$ cat src/rtl/timer_pkg.sv
// Shared definitions for the timer sequencer: FSM state encoding and c_enable bit positions.
package timer_pkg;

  typedef enum logic [1:0] {
    IDLE = 2'b00,
    LOAD = 2'b01,
    RUN  = 2'b10,
    DONE = 2'b11
  } state_t;

  localparam int EN_BIT          = 0;
  localparam int AUTO_RELOAD_BIT = 1;
  localparam int IRQ_EN_BIT      = 2;
  localparam int PRESCALE_LSB    = 4;
  localparam int PRESCALE_MSB    = 7;

endpackage

$ cat src/rtl/timer_prescaler.sv
// 4-bit tick divider: o_tick is high one cycle in every i_div+1, combinationally from the count.
// i_clr restarts the division so the first tick after a clear comes i_div+1 cycles later.
module timer_prescaler (
  input  logic       i_clk,
  input  logic       i_rst,
  input  logic       i_clr,
  input  logic [3:0] i_div,
  output logic       o_tick
);

  logic [3:0] r_cnt;
  logic       w_wrap;

  // >= rather than == so a divisor lowered mid-count wraps immediately instead of after 16.
  assign w_wrap = (r_cnt >= i_div);
  assign o_tick = ~i_clr & w_wrap;

  always_ff @(posedge i_clk or posedge i_rst) begin
    if (i_rst) begin
      r_cnt <= '0;
    end else if (i_clr || w_wrap) begin
      r_cnt <= '0;
    end else begin
      r_cnt <= r_cnt + 4'd1;
    end
  end

endmodule

$ cat src/rtl/timer_sched.sv
// Timer sequencer: load / countdown / expiry / auto-reload with sticky maskable IRQ; expiry N+1 cycles after EN.
// Define TIMER_PRESCALE_EN to divide ticks by c_enable[7:4]+1; otherwise every cycle is a tick.
module timer_sched
  import timer_pkg::*;
#(
  parameter int WIDTH = 8
) (
  input  logic             PCLK,
  input  logic             PRESET,
  input  logic [WIDTH-1:0] timer_in,
  input  logic [7:0]       c_enable,
  input  logic             load_stb,
  input  logic             irq_clr,
  output logic [WIDTH-1:0] count,
  output logic             expired,
  output logic             irq,
  output logic             busy,
  output logic [1:0]       state
);

  state_t           r_state;
  logic [WIDTH-1:0] r_count;
  logic [WIDTH-1:0] r_reload;
  logic             r_expired;
  logic             r_irq_pend;
  logic             r_busy;

  logic w_en;
  logic w_auto;
  logic w_tick;
  logic w_last;
  logic w_expire;

  assign w_en   = c_enable[EN_BIT];
  assign w_auto = c_enable[AUTO_RELOAD_BIT];
  assign w_last = (r_count == WIDTH'(1));

`ifdef TIMER_PRESCALE_EN
  logic w_pre_clr;
  logic w_cen_unused;
  assign w_pre_clr    = ~w_en | (r_state == LOAD);
  assign w_cen_unused = c_enable[3];

  timer_prescaler u_prescaler (
    .i_clk  (PCLK),
    .i_rst  (PRESET),
    .i_clr  (w_pre_clr),
    .i_div  (c_enable[PRESCALE_MSB:PRESCALE_LSB]),
    .o_tick (w_tick)
  );
`else
  logic w_cen_unused;
  assign w_cen_unused = ^c_enable[PRESCALE_MSB:3];
  assign w_tick       = 1'b1;
`endif

  // Terminal event: zero reload seen in LOAD, or the last tick of a countdown; EN=0 suppresses it.
  assign w_expire = w_en &&
                    (((r_state == LOAD) && (r_reload == '0)) ||
                     ((r_state == RUN) && w_tick && w_last));

  always_ff @(posedge PCLK or posedge PRESET) begin
    if (PRESET) begin
      r_state   <= IDLE;
      r_count   <= '0;
      r_reload  <= '0;
      r_expired <= 1'b0;
      r_busy    <= 1'b0;
    end else begin
      r_expired <= w_expire;
      if (load_stb) begin
        r_reload <= timer_in;
      end
      if (!w_en) begin
        r_state <= IDLE;
        r_busy  <= 1'b0;
      end else begin
        case (r_state)
          IDLE: r_state <= LOAD;
          LOAD: begin
            r_count <= r_reload;
            if (r_reload == '0) begin
              r_state <= DONE;
            end else begin
              r_state <= RUN;
              r_busy  <= 1'b1;
            end
          end
          RUN: begin
            if (w_tick) begin
              if (!w_last) begin
                r_count <= r_count - WIDTH'(1);
              end else if (w_auto && (r_reload != '0)) begin
                r_count <= r_reload;
              end else begin
                r_count <= '0;
                r_state <= DONE;
                r_busy  <= 1'b0;
              end
            end
          end
          DONE: begin
            r_count <= '0;
            if (load_stb) begin
              r_state <= LOAD;
            end
          end
          default: r_state <= IDLE;
        endcase
      end
    end
  end

  // A clear arriving alongside the expiry edge or during the visible pulse never wins.
  always_ff @(posedge PCLK or posedge PRESET) begin
    if (PRESET) begin
      r_irq_pend <= 1'b0;
    end else begin
      r_irq_pend <= w_expire | r_expired | (r_irq_pend & ~irq_clr);
    end
  end

  assign count   = r_count;
  assign expired = r_expired;
  assign irq     = r_irq_pend & c_enable[IRQ_EN_BIT];
  assign busy    = r_busy;
  assign state   = r_state;

endmodule

$ cat config.mk
export PLATFORM = asap7
export DESIGN_NAME = timer_sched
export DESIGN_NICKNAME = d
export VERILOG_FILES = /design/src/rtl/timer_pkg.sv /design/src/rtl/timer_prescaler.sv /design/src/rtl/timer_sched.sv
export SDC_FILE = /design/constraint.sdc
export NUM_CORES = 1
export LEC_CHECK = 0
export BUFFER_PORTS_ARGS = -buffer_cell BUFx4_ASAP7_75t_R
export CORE_ASPECT_RATIO = 1.5
export CORE_MARGIN = 3
export CORE_UTILIZATION = 25
export CORNER = BC
export DETAILED_ROUTE_END_ITERATION = 10
export HOLD_SLACK_MARGIN = 8.0
export SYNTH_ARGS = -nofsm -noshare
export SYNTH_HDL_FRONTEND = slang
export SYNTH_HIERARCHICAL = 1
export SYNTH_MINIMUM_KEEP_SIZE = 0
export SYNTH_SLANG_ARGS = --single-unit
$ cat constraint.sdc
# times in ps, capacitances in fF
create_clock -name PCLK -period 179 [get_ports PCLK]
set_input_delay 17.9 -clock PCLK [delete_from_list [all_inputs] [get_ports PCLK]]
set_output_delay 17.9 -clock PCLK [all_outputs]
set_load 0.5 [all_outputs]
$ cat asap7_excerpts/config.mk
# Some lines of asap7/config.mk
# A value set with ?= is a default, which the design's own settings replace.
export DONT_USE_CELLS          = *x1p*_ASAP7* *xp*_ASAP7*
export DONT_USE_CELLS          += SDF* ICG*
export MIN_ROUTING_LAYER       ?= M2
export MIN_CLK_ROUTING_LAYER   ?= M4
export MAX_ROUTING_LAYER       ?= M7
$ cat asap7_excerpts/tech.lef
# Some lines of asap7/lef/asap7_tech_1x_201209.lef
LAYER M1
  TYPE ROUTING ;
  DIRECTION VERTICAL ;
  PITCH 0.036 ;
  WIDTH 0.018 ;
END M1
LAYER M2
  TYPE ROUTING ;
  DIRECTION HORIZONTAL ;
  WIDTH 0.018 ;
  PITCH 0.045 0.036 ;
END M2
LAYER M3
  TYPE ROUTING ;
  DIRECTION VERTICAL ;
  PITCH 0.036 ;
  WIDTH 0.018 ;
END M3
LAYER M4
  TYPE ROUTING ;
  DIRECTION HORIZONTAL ;
  PITCH 0.048 ;
  WIDTH 0.024 ;
END M4
LAYER M5
  TYPE ROUTING ;
  DIRECTION VERTICAL ;
  PITCH 0.048 ;
  WIDTH 0.024 ;
END M5
LAYER M6
  TYPE ROUTING ;
  DIRECTION HORIZONTAL ;
  PITCH 0.064 ;
  WIDTH 0.032 ;
END M6
LAYER M7
  TYPE ROUTING ;
  DIRECTION VERTICAL ;
  PITCH 0.064 ;
  WIDTH 0.032 ;
  TYPE ROUTING ;
  DIRECTION VERTICAL ;
END M7
# Some lines of asap7/lef/asap7sc7p5t_28_R_1x_220121a.lef
SITE asap7sc7p5t
  CLASS CORE ;
  SIZE 0.054 BY 0.270 ;
END asap7sc7p5t
$ cat asap7_excerpts/setRC.tcl
# Some lines of asap7/setRC.tcl
# Resistance in kohm and capacitance in fF, per um of wire. Final timing uses extracted values instead.
set_layer_rc -layer M2 -resistance 4.62311E-02 -capacitance 1.84542E-01
set_layer_rc -layer M3 -resistance 3.63251E-02 -capacitance 1.53955E-01
set_layer_rc -layer M4 -resistance 2.03083E-02 -capacitance 1.89434E-01
set_layer_rc -layer M5 -resistance 1.93005E-02 -capacitance 1.71593E-01
set_layer_rc -layer M6 -resistance 1.18619E-02 -capacitance 1.76146E-01
set_layer_rc -layer M7 -resistance 1.25311E-02 -capacitance 1.47030E-01
set_wire_rc -signal -resistance 3.23151E-02 -capacitance 1.73323E-01
set_wire_rc -clock -resistance 5.13971E-02 -capacitance 1.44549E-01
$ cat asap7_excerpts/cells.lib
/* Parts of the Liberty data used for synthesis and timing (excerpt, values as in the source). It
   holds, for a selection of cell families, the type with the most instances after synthesis of run
   1. It also covers part of the worst setup path after synthesis of run 1. Delay tables are given
   for some arcs of that path. Units and nominal conditions, the same in each file, are given once.
   Everything else is left out. */
/* asap7/lib/NLDM/asap7sc7p5t_AO_RVT_FF_nldm_211120.lib.gz */
library (asap7sc7p5t_AO_RVT_FF_nldm_211120) {
  delay_model : table_lookup;
  capacitive_load_unit (1,ff);
  leakage_power_unit : "1pW";
  time_unit : "1ps";
  voltage_unit : "1V";
  input_threshold_pct_fall : 50;
  input_threshold_pct_rise : 50;
  nom_temperature : 0;
  nom_voltage : 0.77;
  output_threshold_pct_fall : 50;
  output_threshold_pct_rise : 50;
  slew_lower_threshold_pct_fall : 10;
  slew_lower_threshold_pct_rise : 10;
  slew_upper_threshold_pct_fall : 90;
  slew_upper_threshold_pct_rise : 90;
  operating_conditions (PVT_0P77V_0C) {
    process : 1;
    temperature : 0;
    voltage : 0.77;
  }
  lu_table_template (delay_template_7x7_x1) {
    variable_1 : input_net_transition;
    variable_2 : total_output_net_capacitance;
  }
  cell (AOI21x1_ASAP7_75t_R) {
    area : 0.11664;
    pin (Y) {
      direction : output;
      function : "(!A1 * !B) + (!A2 * !B)";
      timing () {
        related_pin : "A2";
        timing_sense : negative_unate;
        timing_type : combinational;
        cell_fall (delay_template_7x7_x1) {
          index_1 ("5, 10, 20, 40, 80, 160, 320");
          index_2 ("0.36, 0.72, 1.44, 2.88, 5.76, 11.52, 23.04");
          values ( \
            "5.28739, 6.04325, 7.53782, 10.4532, 16.2292, 27.7124, 50.6482", \
            "6.09042, 6.92913, 8.51255, 11.4528, 17.2284, 28.7081, 51.6415", \
            "7.27869, 8.257, 10.0469, 13.3079, 19.2672, 30.7599, 53.7138", \
            "8.80713, 10.0276, 12.2812, 16.0728, 22.8223, 34.6304, 57.8211", \
            "10.6259, 12.1806, 15.0858, 19.9442, 28.0086, 41.7777, 65.9898", \
            "12.4408, 14.5163, 18.3379, 24.6605, 35.0639, 52.0002, 79.5006", \
            "13.6855, 16.3585, 21.3921, 29.8121, 43.5337, 65.3478, 99.3846" \
          );
        }
      }
    }
    pin (A1) {
      direction : input;
      capacitance : 1.23979;
      rise_capacitance : 1.22328;
      fall_capacitance : 1.23979;
    }
    pin (A2) {
      direction : input;
      capacitance : 1.08977;
      rise_capacitance : 1.08884;
      fall_capacitance : 1.08977;
    }
    pin (B) {
      direction : input;
      capacitance : 1.24162;
      rise_capacitance : 1.24162;
      fall_capacitance : 1.23913;
    }
  }
}
/* asap7/lib/NLDM/asap7sc7p5t_INVBUF_RVT_FF_nldm_220122.lib.gz */
library (asap7sc7p5t_INVBUF_RVT_FF_nldm_211120) {
  cell (INVx1_ASAP7_75t_R) {
    area : 0.04374;
    leakage_power () {
      value : 32.6162;
    }
    pin (Y) {
      direction : output;
      function : "!A";
    }
    pin (A) {
      direction : input;
      capacitance : 0.683716;
      rise_capacitance : 0.683678;
      fall_capacitance : 0.683716;
    }
  }
}
/* asap7/lib/NLDM/asap7sc7p5t_OA_RVT_FF_nldm_211120.lib.gz */
library (asap7sc7p5t_OA_RVT_FF_nldm_211120) {
  cell (OA21x2_ASAP7_75t_R) {
    area : 0.10206;
    leakage_power () {
      value : 118.393;
    }
    pin (Y) {
      direction : output;
      function : "(A1 * B) + (A2 * B)";
    }
    pin (A1) {
      direction : input;
      capacitance : 0.618357;
      rise_capacitance : 0.61012;
      fall_capacitance : 0.618357;
    }
    pin (A2) {
      direction : input;
      capacitance : 0.64849;
      rise_capacitance : 0.64849;
      fall_capacitance : 0.648421;
    }
    pin (B) {
      direction : input;
      capacitance : 0.636321;
      rise_capacitance : 0.636321;
      fall_capacitance : 0.629252;
    }
  }
}
/* asap7/lib/NLDM/asap7sc7p5t_SIMPLE_RVT_FF_nldm_211120.lib.gz */
library (asap7sc7p5t_SIMPLE_RVT_FF_nldm_250407) {
  lu_table_template (delay_template_7x7) {
    variable_1 : input_net_transition;
    variable_2 : total_output_net_capacitance;
  }
  cell (AND2x2_ASAP7_75t_R) {
    area : 0.08748;
    cell_leakage_power : 91.3895;
    leakage_power () {
      value : 91.3895;
    }
    pin (Y) {
      direction : output;
      function : "(A * B)";
    }
    pin (A) {
      direction : input;
      capacitance : 0.565527;
      rise_capacitance : 0.565527;
      fall_capacitance : 0.554236;
    }
    pin (B) {
      direction : input;
      capacitance : 0.577011;
      rise_capacitance : 0.576139;
      fall_capacitance : 0.577011;
    }
  }
  cell (NAND2x1_ASAP7_75t_R) {
    area : 0.08748;
    cell_leakage_power : 73.0228;
    leakage_power () {
      value : 73.0228;
    }
    pin (Y) {
      direction : output;
      function : "(!A) + (!B)";
    }
    pin (A) {
      direction : input;
      capacitance : 1.07898;
      rise_capacitance : 1.07898;
      fall_capacitance : 1.04531;
    }
    pin (B) {
      direction : input;
      capacitance : 1.08055;
      rise_capacitance : 1.07894;
      fall_capacitance : 1.08055;
    }
  }
  cell (NOR2x2_ASAP7_75t_R) {
    area : 0.1458;
    pin (Y) {
      direction : output;
      function : "(!A * !B)";
      timing () {
        related_pin : "A";
        timing_sense : negative_unate;
        timing_type : combinational;
        cell_rise (delay_template_7x7) {
          index_1 ("5, 10, 20, 40, 80, 160, 320");
          index_2 ("1.44, 2.88, 5.76, 11.52, 23.04, 46.08, 92.16");
          values ( \
            "6.8297, 8.7579, 12.5229, 19.9704, 34.7929, 64.4084, 123.62", \
            "8.0315, 10.0268, 13.8147, 21.2859, 36.1249, 65.7731, 124.969", \
            "9.58337, 11.9701, 16.1739, 23.7155, 38.6001, 68.2467, 127.481", \
            "11.6661, 14.6001, 19.6314, 28.2149, 43.3857, 73.1102, 132.35", \
            "14.1402, 18.0453, 24.4266, 34.8936, 52.2971, 82.6742, 142.055", \
            "16.9904, 22.2108, 30.758, 44.065, 65.2626, 100.323, 161.283", \
            "20.6604, 27.5909, 38.731, 56.3035, 83.4551, 126.25, 196.536" \
          );
        }
      }
    }
    pin (A) {
      direction : input;
      capacitance : 2.10831;
      rise_capacitance : 2.03878;
      fall_capacitance : 2.10831;
    }
    pin (B) {
      direction : input;
      capacitance : 2.22658;
      rise_capacitance : 2.22658;
      fall_capacitance : 2.22236;
    }
  }
}
/* asap7/lib/NLDM/asap7sc7p5t_SEQ_RVT_FF_nldm_220123.lib */
library (asap7sc7p5t_SEQ_RVT_FF_nldm_220123) {
  lu_table_template (delay_template_7x7) {
    variable_1 : input_net_transition;
    variable_2 : total_output_net_capacitance;
  }
  cell (DFFASRHQNx1_ASAP7_75t_R) {
    area : 0.37908;
    leakage_power () {
      value : 190.671;
    }
    pin (QN) {
      direction : output;
      function : "IQN";
      timing () {
        related_pin : "CLK";
        timing_sense : non_unate;
        timing_type : rising_edge;
        cell_rise (delay_template_7x7) {
          index_1 ("5, 10, 20, 40, 80, 160, 320");
          index_2 ("0.72, 1.44, 2.88, 5.76, 11.52, 23.04, 46.08");
          values ( \
            "36.9439, 40.4758, 46.3054, 55.9834, 72.4464, 103.23, 163.707", \
            "38.459, 42.001, 47.8334, 57.5094, 74.0094, 104.727, 165.441", \
            "41.1668, 44.7092, 50.5411, 60.2201, 76.7139, 107.432, 168.159", \
            "45.1073, 48.6359, 54.4694, 64.1477, 80.6348, 111.372, 172.001", \
            "50.24, 53.786, 59.6159, 69.2883, 85.7843, 116.456, 177.253", \
            "56.9003, 60.432, 66.263, 75.9417, 92.3965, 123.158, 183.723", \
            "64.9872, 68.507, 74.3301, 83.9773, 100.474, 131.281, 191.669" \
          );
        }
      }
    }
    pin (CLK) {
      direction : input;
      capacitance : 0.503152;
      rise_capacitance : 0.503152;
      fall_capacitance : 0.502958;
    }
    pin (D) {
      direction : input;
      capacitance : 0.623429;
      rise_capacitance : 0.623429;
      fall_capacitance : 0.620511;
    }
    pin (RESETN) {
      direction : input;
      capacitance : 0.802909;
      rise_capacitance : 0.802909;
      fall_capacitance : 0.800303;
    }
    pin (SETN) {
      direction : input;
      capacitance : 1.16446;
      rise_capacitance : 1.16211;
      fall_capacitance : 1.16446;
    }
    ff (IQN,IQNN) {
      clear : "!SETN";
      clocked_on : "CLK";
      next_state : "!D";
      preset : "!RESETN";
    }
  }
}
## Yosys cells after proc, flatten, opt, wreduce, memory -nomap -nowiden

Cells that the tools add are included.
Widths: inputs -> output; s select.

- Bitwise operators: 5
- Div/mod/pow operators: 0
- Reduce and logical (&&, ||, !) cells: 12
- Equality and inequality tests: 9
- Multiply operators: 0
- Multiplexer cells: 14
- Shift operators: 0
- Order comparisons: 0
- Add/sub/neg operators: 1

Operators with widths:

| kind | count |
|---|---|
| $pmux 8 s3 | 1 |
| $mux 8 | 2 |
| $ne 3x3->1 const B | 4 |
| $eq 8x1->1 const B | 1 |
| $logic_not 8->1 | 1 |
| $mux 2 | 4 |
| $pmux 2 s4 | 1 |
| $reduce_bool 8->1 | 1 |
| $sub 8x1->8 const B | 1 |
| $mux 1 | 5 |
| $eq 2x2->1 const B | 2 |
| $logic_and 1x1->1 | 4 |
| $reduce_and 4->1 | 1 |
| $ne 3x1->1 const B | 1 |
| $reduce_and 3->1 | 1 |
| $reduce_bool 3->1 | 1 |
| $and 1x1->1 | 2 |
| $eq 2x1->1 const B | 1 |
| $logic_not 2->1 | 1 |
| $or 1x1->1 | 2 |
| $pmux 1 s2 | 1 |
| $reduce_and 2->1 | 1 |
| $logic_or 1x1->1 | 1 |
| $not 1->1 | 1 |

- Output and inout bits: 13
- Memories kept: 0
- ROM bits: 0
- Register bits: 21
- Bits in latches: 0
- RAM bits: 0
- Bits of input ports: 20

## Depth between registers and ports, before layout

Gate-level depths: netlist of run 1.

- Depth in word-level cells: 6
- Depth in mapped cells: 6
- Gate-level depth less buffers: 5

## Worst setup path before layout of run 1

Ideal clock, no wire load.

- Kind: register to register
- Start point: reg r_count[5] (netlist: count[5])
- End point: reg r_count[5] (netlist: count[5])
- Data required time: 164.2 ps
- Cell stages (with the launch flop): 6
- Path slack: 0.1 ps
- Library setup time: 14.8 ps
- Arrival time: 164.0 ps
- Buffers on the path: 0
- Clock period less this slack: 178.9 ps
- Cells stage by stage: DFFASRHQNx1 AND5x2 AND5x2 AOI21x1 NOR2x2 AO221x2

- Longest elaborated chain between the ends: 3
- Elaborated cells on any way between the ends: 4
- Classes of those cells: 1 x add/sub; 1 x eq/ne; 2 x mux

Ends and longest elaborated chain:

| what | line | text |
|---|---|---|
| start, declared | timer_sched.sv:22 | `logic [WIDTH-1:0] r_count;` |
| start signal, assigned | timer_sched.sv:81 | `r_count <= r_reload;` |
| start signal, assigned | timer_sched.sv:92 | `r_count <= r_count - WIDTH'(1);` |
| start signal, assigned | timer_sched.sv:94 | `r_count <= r_reload;` |
| $sub 8x1->8 / $eq 8x1->1 (equally long branches) | timer_sched.sv:92, timer_sched.sv:36 |  |
| $mux 8 (*) | timer_sched.sv:91 | `if (!w_last) begin` |
| $pmux 8 s3 (*) | timer_sched.sv:78 | `case (r_state)` |

Mark *: on every way between the ends. The rest lies on a longest branch, timed or not.
A chain may end at the register's enable or synchronous reset.

## Final worst setup path of run 1

- Start point: reg r_count[2] (netlist: count[2])
- End point: reg r_count[7] (netlist: count[7])

Same word-level chain as after synthesis.

## Use of the excerpt's cells after synthesis of run 1

Cells by type:

| cell | count | total area (um^2) |
|---|---|---|
| DFFASRHQNx1 | 21 | 7.961 |
| INVx1 | 21 | 0.919 |
| OA21x2 | 12 | 1.225 |
| NAND2x1 | 11 | 0.962 |
| AND2x2 | 9 | 0.787 |
| AOI21x1 | 3 | 0.350 |
| NOR2x2 | 1 | 0.146 |
| other types (20) | 44 | 5.030 |
| total | 122 | 17.379 |

## Worst setup path after synthesis of run 1, arc by arc

Ideal clock, no wire load.

- Kind: register to register
- Clock arrival at the launching flip-flop: 0.0 ps

Arcs:

| cell | timing arc | transitions | input transition (ps) | output load (fF) | cell delay (ps) | output arrival (ps) |
|---|---|---|---|---|---|---|
| DFFASRHQNx1 | CLK to QN | rise to rise | 0.0 | 2.95 | 45.0 | 45.0 |
| AND5x2 | D to Y | rise to rise | 27.8 | 2.22 | 33.7 | 78.7 |
| AND5x2 | D to Y | rise to rise | 14.7 | 3.30 | 33.6 | 112.3 |
| AOI21x1 | A2 to Y | rise to fall | 18.0 | 4.52 | 16.3 | 128.6 |
| NOR2x2 | A to Y | fall to rise | 28.0 | 2.20 | 11.8 | 140.4 |
| AO221x2 | A2 to Y | rise to rise | 13.2 | 0.62 | 23.7 | 164.0 |

- Arrival time: 164.0 ps
- Data required time: 164.2 ps
- Path slack: 0.1 ps

==> results by group, run 1 <==
Global route
  • M3 GRT Util: 4.88%
  • Vias in the first global route: 1303
  • GRT M4 Usage: 1.34%
  • Most Crowded Layer GR: M3
  • Largest net degree at the start of global routing: 22
  • Gr usage total: 2.42%
  • Global route overflow: 0
  • First-pass GRT wire length: 638 um
  • M2 usage: 4.40%

Drt
  • Remaining DRCs: 0
  • Via/cell ratio: 5.07
  • Iter 0 DRT Violations: 32
  • Routed len/inst: 1.53 um
  • Final WL: 412 um
  • Total iterations of the first detailed-routing run: 3
  • ANT nets after route: 0
  • DR vias: 1370

STA
  • Period utilization: 100%
  • Clock Skew: 2.96 ps
  • Setup TNS: -0.335 ps
  • Final min period: 179 ps
  • Worst slew pin tran: 132 ps
  • Slew Viols, Final: 0
  • Post-route setup slack: -0.335 ps
  • Fin. Hold Viols: 0
  • FMAX: 5.58 GHz
  • Worst slew margin: 58.6%
  • Fin Hold WS: 10.7 ps
  • Final setup fails: 1
  • RSZ-0062 raised after global routing: yes

Logic synthesis
  • Synth Cell Area: 17.4 um2
  • Warnings from Yosys: 32
  • Netlist cell types: 27
  • Synth area leaders: DFFASRHQNx1, OA21x2, NAND2x1, INVx1, AND2x2
  • Cells after synthesis: 122
  • FF+latch count, synth: 21
  • Syn_area_per_cell: 0.142 um2
  • Biggest area consumer among synthesized cells: DFFASRHQNx1
  • Synth top area share: 45.8%
  • Register area share after synthesis: 45.8%

Floorplanning
  • I/O pin cnt: 33
  • Starting density of the core: 26.5%
  • Total core area: 65.6 um2
  • Die height: 16.2 um
  • Full die area: 208 um2
  • DIE WIDTH: 12.8 um
  • Floorplan row count: 36

CTS
  • CTS Sinks: 21
  • Post_cts resized: 0
  • Clock root buffer master: BUFx2
  • CTS buffer count: 3
  • H-tree depth: 1
  • Clock transition at the registers of the reported paths: 27 ps
  • Clk buf depth: 2
  • CTS tree: built
  • Worst skew pair latency: 36 ps

Placement
  • IO Port Bufs: 27
  • Pre-CTS setup slack: -1.19 ps
  • DP HPWL: 351 um
  • GPL Wtd Cong: 0.484

Critical path
  • CP required: 205 ps
  • WS Path Type: reg -> reg
  • Worst Path Max Fanout: 4
  • Critical path endpoint category: register
  • CP startpoint kind: register
  • Crit path DAT: 205 ps

Cells and area
  • Most common cell after layout, fill and taps aside: BUFx4
  • Share of cells above drive strength 1: 46.0%
  • # fillers: 364
  • Finished Core Util: 38.8%
  • Most frequent cells in the layout: BUFx4, INVx1, DFFASRHQNx1, TIEHIx1, BUFx3
  • Multi-input gate area: 8.16 um2
  • Antenna cells: 0
  • Register area: 7.96 um2
  • Final nets: 219
  • Area Growth Syn to Fin: 46.5%

Power
  • Leakage: 0.0121 uW
  • Design Power: 608 uW
  • Power per Cell Area: 23900 nW/um2
  • Max VDD drop: 3.52 mV

Status
  • Violated checks: setup timing
  • Outcome: complete, but fails checks

Flow run
  • Max-Cap Viols: 0

Worst hold path
  • Hold Path Class: in -> reg
[Yosys cell counts, drive strengths merged]
cell / n
AO32: 1
OR2: 1
AO21: 7
OR3: 2
AND4: 2
AOI221: 1
OA21: 12
AND3: 8
DFFASRHQN: 21
TIEHI: 1
BUF: 2
OAI21: 5
AO221: 3
AOI21: 3
AND2: 9
AO22: 2
NAND2: 11
AO222: 2
OAI22: 1
AND5: 2
INV: 23
NOR2: 3
[through the flow]
stage / cells / cell area, um2
after CTS: 267 / 25.2
after global placement: 253 / 24.2
after floorplan: 142 / 18.3
after detailed placement: 253 / 24.2
final: 270 / 25.5
after global routing: 270 / 25.5
[state kept, by name (all words and copies together) (netlist names)]
register and count:
expired 1, r_irq_pend 1, state 2, count 8, busy 1, r_reload 8
[repair_timing]
item | 4_1_cts | 5_1_grt
setup buffers | 1 | 1
endpoints found under the hold margin | 11 | 2
pin swaps | 4 | 6
setup endpoints to repair | 3 | 5
hold buffers | 9 | 2
[worst paths after layout]
| check | startpoint | end | slack, ps | cells after the start |
|---|---|---|---|---|
| max in group asynchronous | PRESET | r_reload[3]$_DFFE_PP0P_ | 141 | 2 |
| min in group asynchronous | PRESET | state[1]$_DFFE_PP0P_ | 12 | 2 |
| min reg2reg | busy$_DFFE_PP0P_ | busy$_DFFE_PP0P_ | 47 | 1 |
| min | timer_in[5] | r_reload[5]$_DFFE_PP0P_ | 11 | 3 |
| max | count[2]$_DFFE_PP0P_ | count[7]$_DFFE_PP0P_ | -0.3 | 5 |
| max reg2reg | count[2]$_DFFE_PP0P_ | count[7]$_DFFE_PP0P_ | -0.3 | 5 |
[cell families (layout without fill, tap and decap cells)]
family,count (synthesis),in the layout,share of synthesized area [%]
and+or+nand+nor,38,38,22.0
DFF,21,21,45.8
AOI/OAI and AO/OA,37,37,25.0
other,1,21,0.252
buffers and inverters,25,81,6.96
[report_power, final]
part / internal, uW / leakage, uW / switching (uW)
Clock: 30.0 / 0.000174 / 56.1
Combinational: 170 / 0.00950 / 121
Sequential: 197 / 0.00244 / 33.3
Total: 398 / 0.0121 / 211
[cell type report]
cell class / instances / area share [%]
Tap cell: 72 / 8.25
Sequential cell: 21 / 31.3
Multi-Input combinational cell: 75 / 32.1
Clock buffer: 4 / 1.15
Timing Repair Buffer: 54 / 19.5
Tie cell: 21 / 3.61
Inverter: 23 / 4.18
[worst max-delay path: stages (launching register included)]
cell and delay, ps:
DFFASRHQNx1 48, AND5x2 34, AND5x2 30, AOI21x1 17
NOR2x2 13, AO221x2 25
[per-layer routing]
layer / up-vias / routed length (um)
M6: 0 / 0
M7: - / 0
M5: 0 / 26
M4: 16 / 43
M3: 59 / 198
M2: 749 / 144
M1: 546 / -
Power figures use the tool's default switching activity.
==> run 2, diff against run 1 <==
--- a/config.mk
+++ b/config.mk
@@ -12,6 +12,7 @@
 export CORNER = BC
 export DETAILED_ROUTE_END_ITERATION = 10
 export HOLD_SLACK_MARGIN = 8.0
+export RECOVER_POWER = 100
 export SYNTH_ARGS = -nofsm -noshare
 export SYNTH_HDL_FRONTEND = slang
 export SYNTH_HIERARCHICAL = 1
==> run 2 against run 1 <==
Net effect: the flow still finishes with violations (setup timing); via count barely moved; critical path depth unchanged; routed wire length is the same; clock power barely moved; die area did not move; cell area down 0.17%; sequential share of layout area is 0.054 points higher; register-to-register slack about the same; power is 0.17% lower; worst setup slack worse by 0.052 ps; first-iteration DRC count unchanged; count of clock-buffer cells in the layout did not move; critical path type unchanged.
==> results by group, run 2 (synthesized netlist as in run 1, its figures left out) <==
Status
  • Outcome: complete, but fails checks
  • Violated checks: setup timing

Floorplanning
  • DIE WIDTH: 12.8 um
  • Floorplan row count: 36
  • Total core area: 65.6 um2
  • Starting density of the core: 26.5%
  • Full die area: 208 um2
  • Die height: 16.2 um
  • I/O pin cnt: 33

Worst hold path
  • Hold Path Class: in -> reg
  • Hold depth: 3

Cells and area
  • Antenna cells: 0
  • Most frequent cells in the layout: BUFx4, INVx1, DFFASRHQNx1, TIEHIx1, BUFx2
  • Non-filler instance count after layout: 270
  • Design area: 25.4 um2
  • Final nets: 219
  • Finished Core Util: 38.7%
  • Share of cells above drive strength 1: 46.0%
  • Most common cell after layout, fill and taps aside: BUFx4
  • Area Growth Syn to Fin: 46.2%

Power
  • Leakage: 0.0120 uW
  • Max VDD drop: 3.50 mV
  • Power per Cell Area: 23900 nW/um2

Flow run
  • Max-Cap Viols: 0

Drt
  • DR vias: 1371
  • Remaining DRCs: 0
  • Iter 0 DRT Violations: 32
  • ANT nets after route: 0
  • Total iterations of the first detailed-routing run: 3
  • Final WL: 412 um
  • Via/cell ratio: 5.08
  • Routed len/inst: 1.53 um

STA
  • RSZ-0062 raised after global routing: yes
  • Final setup fails: 1
  • Worst slew margin: 58.6%
  • Slew Viols, Final: 0
  • FMAX: 5.57 GHz
  • Fin Hold WS: 10.7 ps
  • Setup TNS: -0.387 ps
  • Post-route setup slack: -0.387 ps
  • Clock Skew: 2.99 ps
  • Fin. Hold Viols: 0
  • Worst slew pin tran: 132 ps
  • Period utilization: 100%
  • Final min period: 179 ps

Critical path
  • Critical path endpoint category: register
  • Max incr delay on CP: 48 ps
  • CP startpoint kind: register
  • Slowest CP cell: DFFASRHQNx1
  • Most common cell on crit path: AND5x2
  • CP required: 205 ps
  • R2r setup slk: -0.4 ps
  • WS Path Type: reg -> reg
  • Worst R2R Start: count[2]$_DFFE_PP0P_
  • FF-to-FF path depth: 5
  • R2r endpoint: count[7]$_DFFE_PP0P_
  • Launch point of the worst path: count[2]$_DFFE_PP0P_
  • Crit path DAT: 205 ps
  • Worst Path Max Fanout: 4
  • Crit path cell chain: AND5x2, AND5x2, AOI21x1, NOR2x2, AO221x2
  • Critical Path Sink: count[7]$_DFFE_PP0P_

CTS
  • Worst skew pair latency: 35 ps
  • CTS tree: built
  • Clk buf depth: 2
  • CTS buffer count: 3
  • H-tree depth: 1
  • CTS Sinks: 21
  • Clock transition at the registers of the reported paths: 27 ps
  • Clock root buffer master: BUFx2

Global route
  • Vias in the first global route: 1303
  • Gr usage total: 2.42%
  • Largest net degree at the start of global routing: 22
  • First-pass GRT wire length: 638 um
  • Global route overflow: 0

Placement
  • IO Port Bufs: 27
  • GPL Wtd Cong: 0.484
  • Placed cell areas: 24.2 um2
  • Placed Cells: 253
  • DP HPWL: 351 um
run 2: cell count changes in the layout (fill, tap and decap cells not counted):
cell / change
BUFx2: +3
BUFx3: -3
run 2: power by group:
group / switching [uW] / internal (uW)
Sequential: 33.2 / 197
Clock: 56.0 / 30.0
Combinational: 121 / 169
run 2: routing by layer:
layer  share of wire (%)  routed length [um]  vias to the layer above  global-route usage [%]
M7                     0                   0                        -                       0
M6                     0                   0                        0                       0
M5                   6.3                  26                        0                    1.21
M4                    10                  43                       16                    1.34
M3                    48                 198                       59                    4.88
M2                    35                 144                      750                    4.40
M1                     -                   -                      546                       -
run 2: final cells by class:
class                   instances  area (um2)
well taps                      72        2.10
tie cells                      21       0.919
flip-flops and latches         21        7.96
clock buffers                   4       0.292
repair buffers                 54        4.91
multi-input cells              75        8.16
inverters                      23        1.06
fillers                       364        40.2
run 2: repair_timing:
item	in CTS	in global routing
hold buffers	9	2
resized for setup	0	0
endpoints found under the hold margin	11	2
endpoints found under the setup margin	3	5
setup buffers	1	1
pin swaps	4	6
run 2: worst min path at each step:
stage / end / slack [ps] / from
2_1_floorplan: state[0]$_DFFE_PP0P_ / 17 / c_enable[0]
3_3_place_gp: state[0]$_DFFE_PP0P_ / 38 / c_enable[0]
3_5_place_dp: state[0]$_DFFE_PP0P_ / 38 / c_enable[0]
4_1_cts: r_irq_pend$_DFF_PP0_ / 8 / irq_clr
5_1_grt: r_reload[1]$_DFFE_PP0P_ / 10 / timer_in[1]
6_report: r_reload[5]$_DFFE_PP0P_ / 11 / timer_in[5]
run 2: worst max-delay path, delay by kind of cell, from the launching register on:
family,cells,cell delay (ps)
AND/OR/NAND/NOR,3,78
flip-flops,1,48
AO/OA/AOI/OAI,2,42
run 2: metrics by stage:
| step | power (uW) | worst slack, ps |
|---|---|---|
| CTS | 612 | -3.14 |
| finish | 607 | -0.387 |
| floorplan | 396 | 0.140 |
| detailed placement | 521 | -1.19 |
| global route | 634 | -4.84 |
| global placement | 520 | -0.507 |
==> run 3, diff against run 2 <==
--- a/config.mk
+++ b/config.mk
@@ -5,7 +5,7 @@
 export SDC_FILE = /design/constraint.sdc
 export NUM_CORES = 1
 export LEC_CHECK = 0
-export BUFFER_PORTS_ARGS = -buffer_cell BUFx4_ASAP7_75t_R
+export BUFFER_PORTS_ARGS = -buffer_cell BUFx2_ASAP7_75t_R
 export CORE_ASPECT_RATIO = 1.5
 export CORE_MARGIN = 3
 export CORE_UTILIZATION = 25
==> constraint.sdc (replaced) <==
# times in ps, capacitances in fF
create_clock -name PCLK -period 210 [get_ports PCLK]
set_input_delay 21 -clock PCLK [delete_from_list [all_inputs] [get_ports PCLK]]
set_output_delay 21 -clock PCLK [all_outputs]
set_load 0.5 [all_outputs]
==> run 3 against run 2 <==
Net effect: the run now ends clean; cell count shrank 2.6%; power fell by 20%; core utilization shrank 2.4 points; die area is the same; non-clock buffer count shrank 7; clock skew hardly changed; via count shrank 4.9%; routed wire length is 1.9% lower; sequential power is 13% lower; worst setup slack better by 14 ps; highest routed layer unchanged.
==> results by group, run 3 (synthesized netlist as in run 1, its figures left out) <==
Status
  • Outcome: complete, no violations

STA
  • Final min period: 197 ps
  • Final setup fails: 0
  • Setup TNS: 0 ps
  • Fin. Hold Viols: 0
  • Clock Skew: 3.01 ps
  • RSZ-0062 raised after global routing: no
  • FMAX: 5.08 GHz
  • Slew Viols, Final: 0
  • Period utilization: 93.7%
  • Worst slew margin: 60.2%
  • Worst slew pin tran: 127 ps

Cells and area
  • Most common cell after layout, fill and taps aside: BUFx2
  • Share of cells above drive strength 1: 42.4%
  • # fillers: 370
  • Area Growth Syn to Fin: 37.3%
  • Final nets: 212
  • Most frequent cells in the layout: BUFx2, INVx1, DFFASRHQNx1, TIEHIx1, OA21x2
  • Antenna cells: 0

CTS
  • Clock transition at the registers of the reported paths: 28 ps
  • Clk buf depth: 2
  • Clock root buffer master: BUFx2
  • H-tree depth: 1
  • CTS tree: built
  • CTS Sinks: 21
  • Post-CTS Setup Bufs: 0
  • CTS buffer count: 3
  • Worst skew pair latency: 36 ps

Floorplanning
  • Full die area: 208 um2
  • Floorplan row count: 36
  • I/O pin cnt: 33
  • Total core area: 65.6 um2
  • Die height: 16.2 um
  • DIE WIDTH: 12.8 um
  • Starting density of the core: 26.5%

Power
  • Comb power frac: 38.0%
  • Leakage: 0.0104 uW
  • Max VDD drop: 3.02 mV
  • Seq pwr share: 41.4%
  • Power per Cell Area: 20500 nW/um2
  • Internal Pwr Total: 318 uW
  • Clk network pwr share: 20.6%
  • Design Power: 489 uW
  • Sw Ratio: 34.9%
  • Total net switching power: 171 uW

Global route
  • Gr usage total: 2.42%
  • First-pass GRT wire length: 626 um
  • Vias in the first global route: 1252
  • Largest net degree at the start of global routing: 22
  • Global route overflow: 0

Placement
  • GPL Wtd Cong: 0.478
  • IO Port Bufs: 27
  • DP HPWL: 333 um

Drt
  • DR vias: 1304
  • Routed len/inst: 1.54 um
  • Iter 0 DRT Violations: 23
  • Final WL: 404 um
  • Remaining DRCs: 0
  • ANT nets after route: 0
  • Total iterations of the first detailed-routing run: 4
  • Via/cell ratio: 4.96

Critical path
  • Max incr delay on CP: 53 ps
  • Critical path endpoint category: register
  • Slowest CP cell: DFFASRHQNx1
  • Worst Path Max Fanout: 4
  • R2r setup slk: 13 ps
  • CP required: 234 ps
  • WS Path Type: reg -> reg
  • Crit path cell chain: AND5x1, AND5x2, AO21x1, AO32x1, AO22x2
  • Crit path DAT: 220 ps
  • CP startpoint kind: register

Flow run
  • Max-Cap Viols: 0

Worst hold path
  • Hold Path Class: in -> reg
==> run 3: cell types whose count changed in the layout (fill, tap and decap cells not counted) <==
cell / before / now
INVx3: 2 / 0
AND5x2: 2 / 1
AND5x1: 0 / 1
INVx1: 21 / 23
BUFx2: 18 / 49
BUFx12: 0 / 1
BUFx3: 13 / 1
BUFx4: 27 / 0
==> run 3: path summary, 6_finish.rpt <==
check,startpoint,end,depth (start not counted)
setup / recovery,count[5]$_DFFE_PP0P_,count[3]$_DFFE_PP0P_,5
hold / removal,c_enable[0],expired$_DFF_PP0_,3
setup reg to reg,count[5]$_DFFE_PP0P_,count[3]$_DFFE_PP0P_,5
min in group asynchronous,PRESET,busy$_DFFE_PP0P_,2
hold reg to reg,busy$_DFFE_PP0P_,busy$_DFFE_PP0P_,1
max in group asynchronous,PRESET,r_reload[6]$_DFFE_PP0P_,2
==> run 3: metrics by stage <==
step	instances	worst slack (ps)	hold WS [ps]	cell area (um2)	utilization (%)
after floorplan	142	31.1	19.8	18.3	-
after global placement	240	20.1	37.1	22.3	33.9
after detailed placement	240	20.3	37.2	22.3	33.9
after CTS	263	17.9	9.66	24.1	36.7
after global routing	263	10.3	8.87	23.9	36.4
final	263	13.3	10.1	23.9	36.4
==> run 3: repair_timing <==
action,in CTS,in global routing
hold endpoints to repair,12,0
resized for setup,0,0
hold buffers,19,0
==> run 3: area by class of cell <==
cell class | count | area, um2 | area share [%]
sequential | 21 | 7.96 | 33.4
tie | 21 | 0.919 | 3.85
timing repair buffer | 47 | 3.44 | 14.4
tap | 72 | 2.10 | 8.80
clock buffer | 4 | 0.452 | 1.89
inverter | 23 | 1.01 | 4.22
multi-input combinational | 75 | 7.99 | 33.5
==> run 3: worst max-delay path: cells and delay by family, from the launching register on <==
kind | cells | cell delay (ps)
AO/OA/AOI/OAI | 3 | 55
AND/OR/NAND/NOR | 2 | 74
flip-flops | 1 | 53
==> run 3: metal layers <==
layer	routed length [um]	up-vias	GRT usage, %
M5	26	0	1.28
M7	0	-	0
M4	43	17	1.39
M6	0	0	0
M2	140	706	4.38
M1	-	532	-
M3	194	49	4.80
==> run 3: power by group through the flow <==
stage / sequential [uW] / clock (uW) / combinational [uW]
finish: 202 / 101 / 186
global route: 206 / 107 / 199
CTS: 207 / 103 / 192
detailed placement: 212 / 0 / 184
global placement: 211 / 0 / 184
floorplan: 206 / 0 / 132
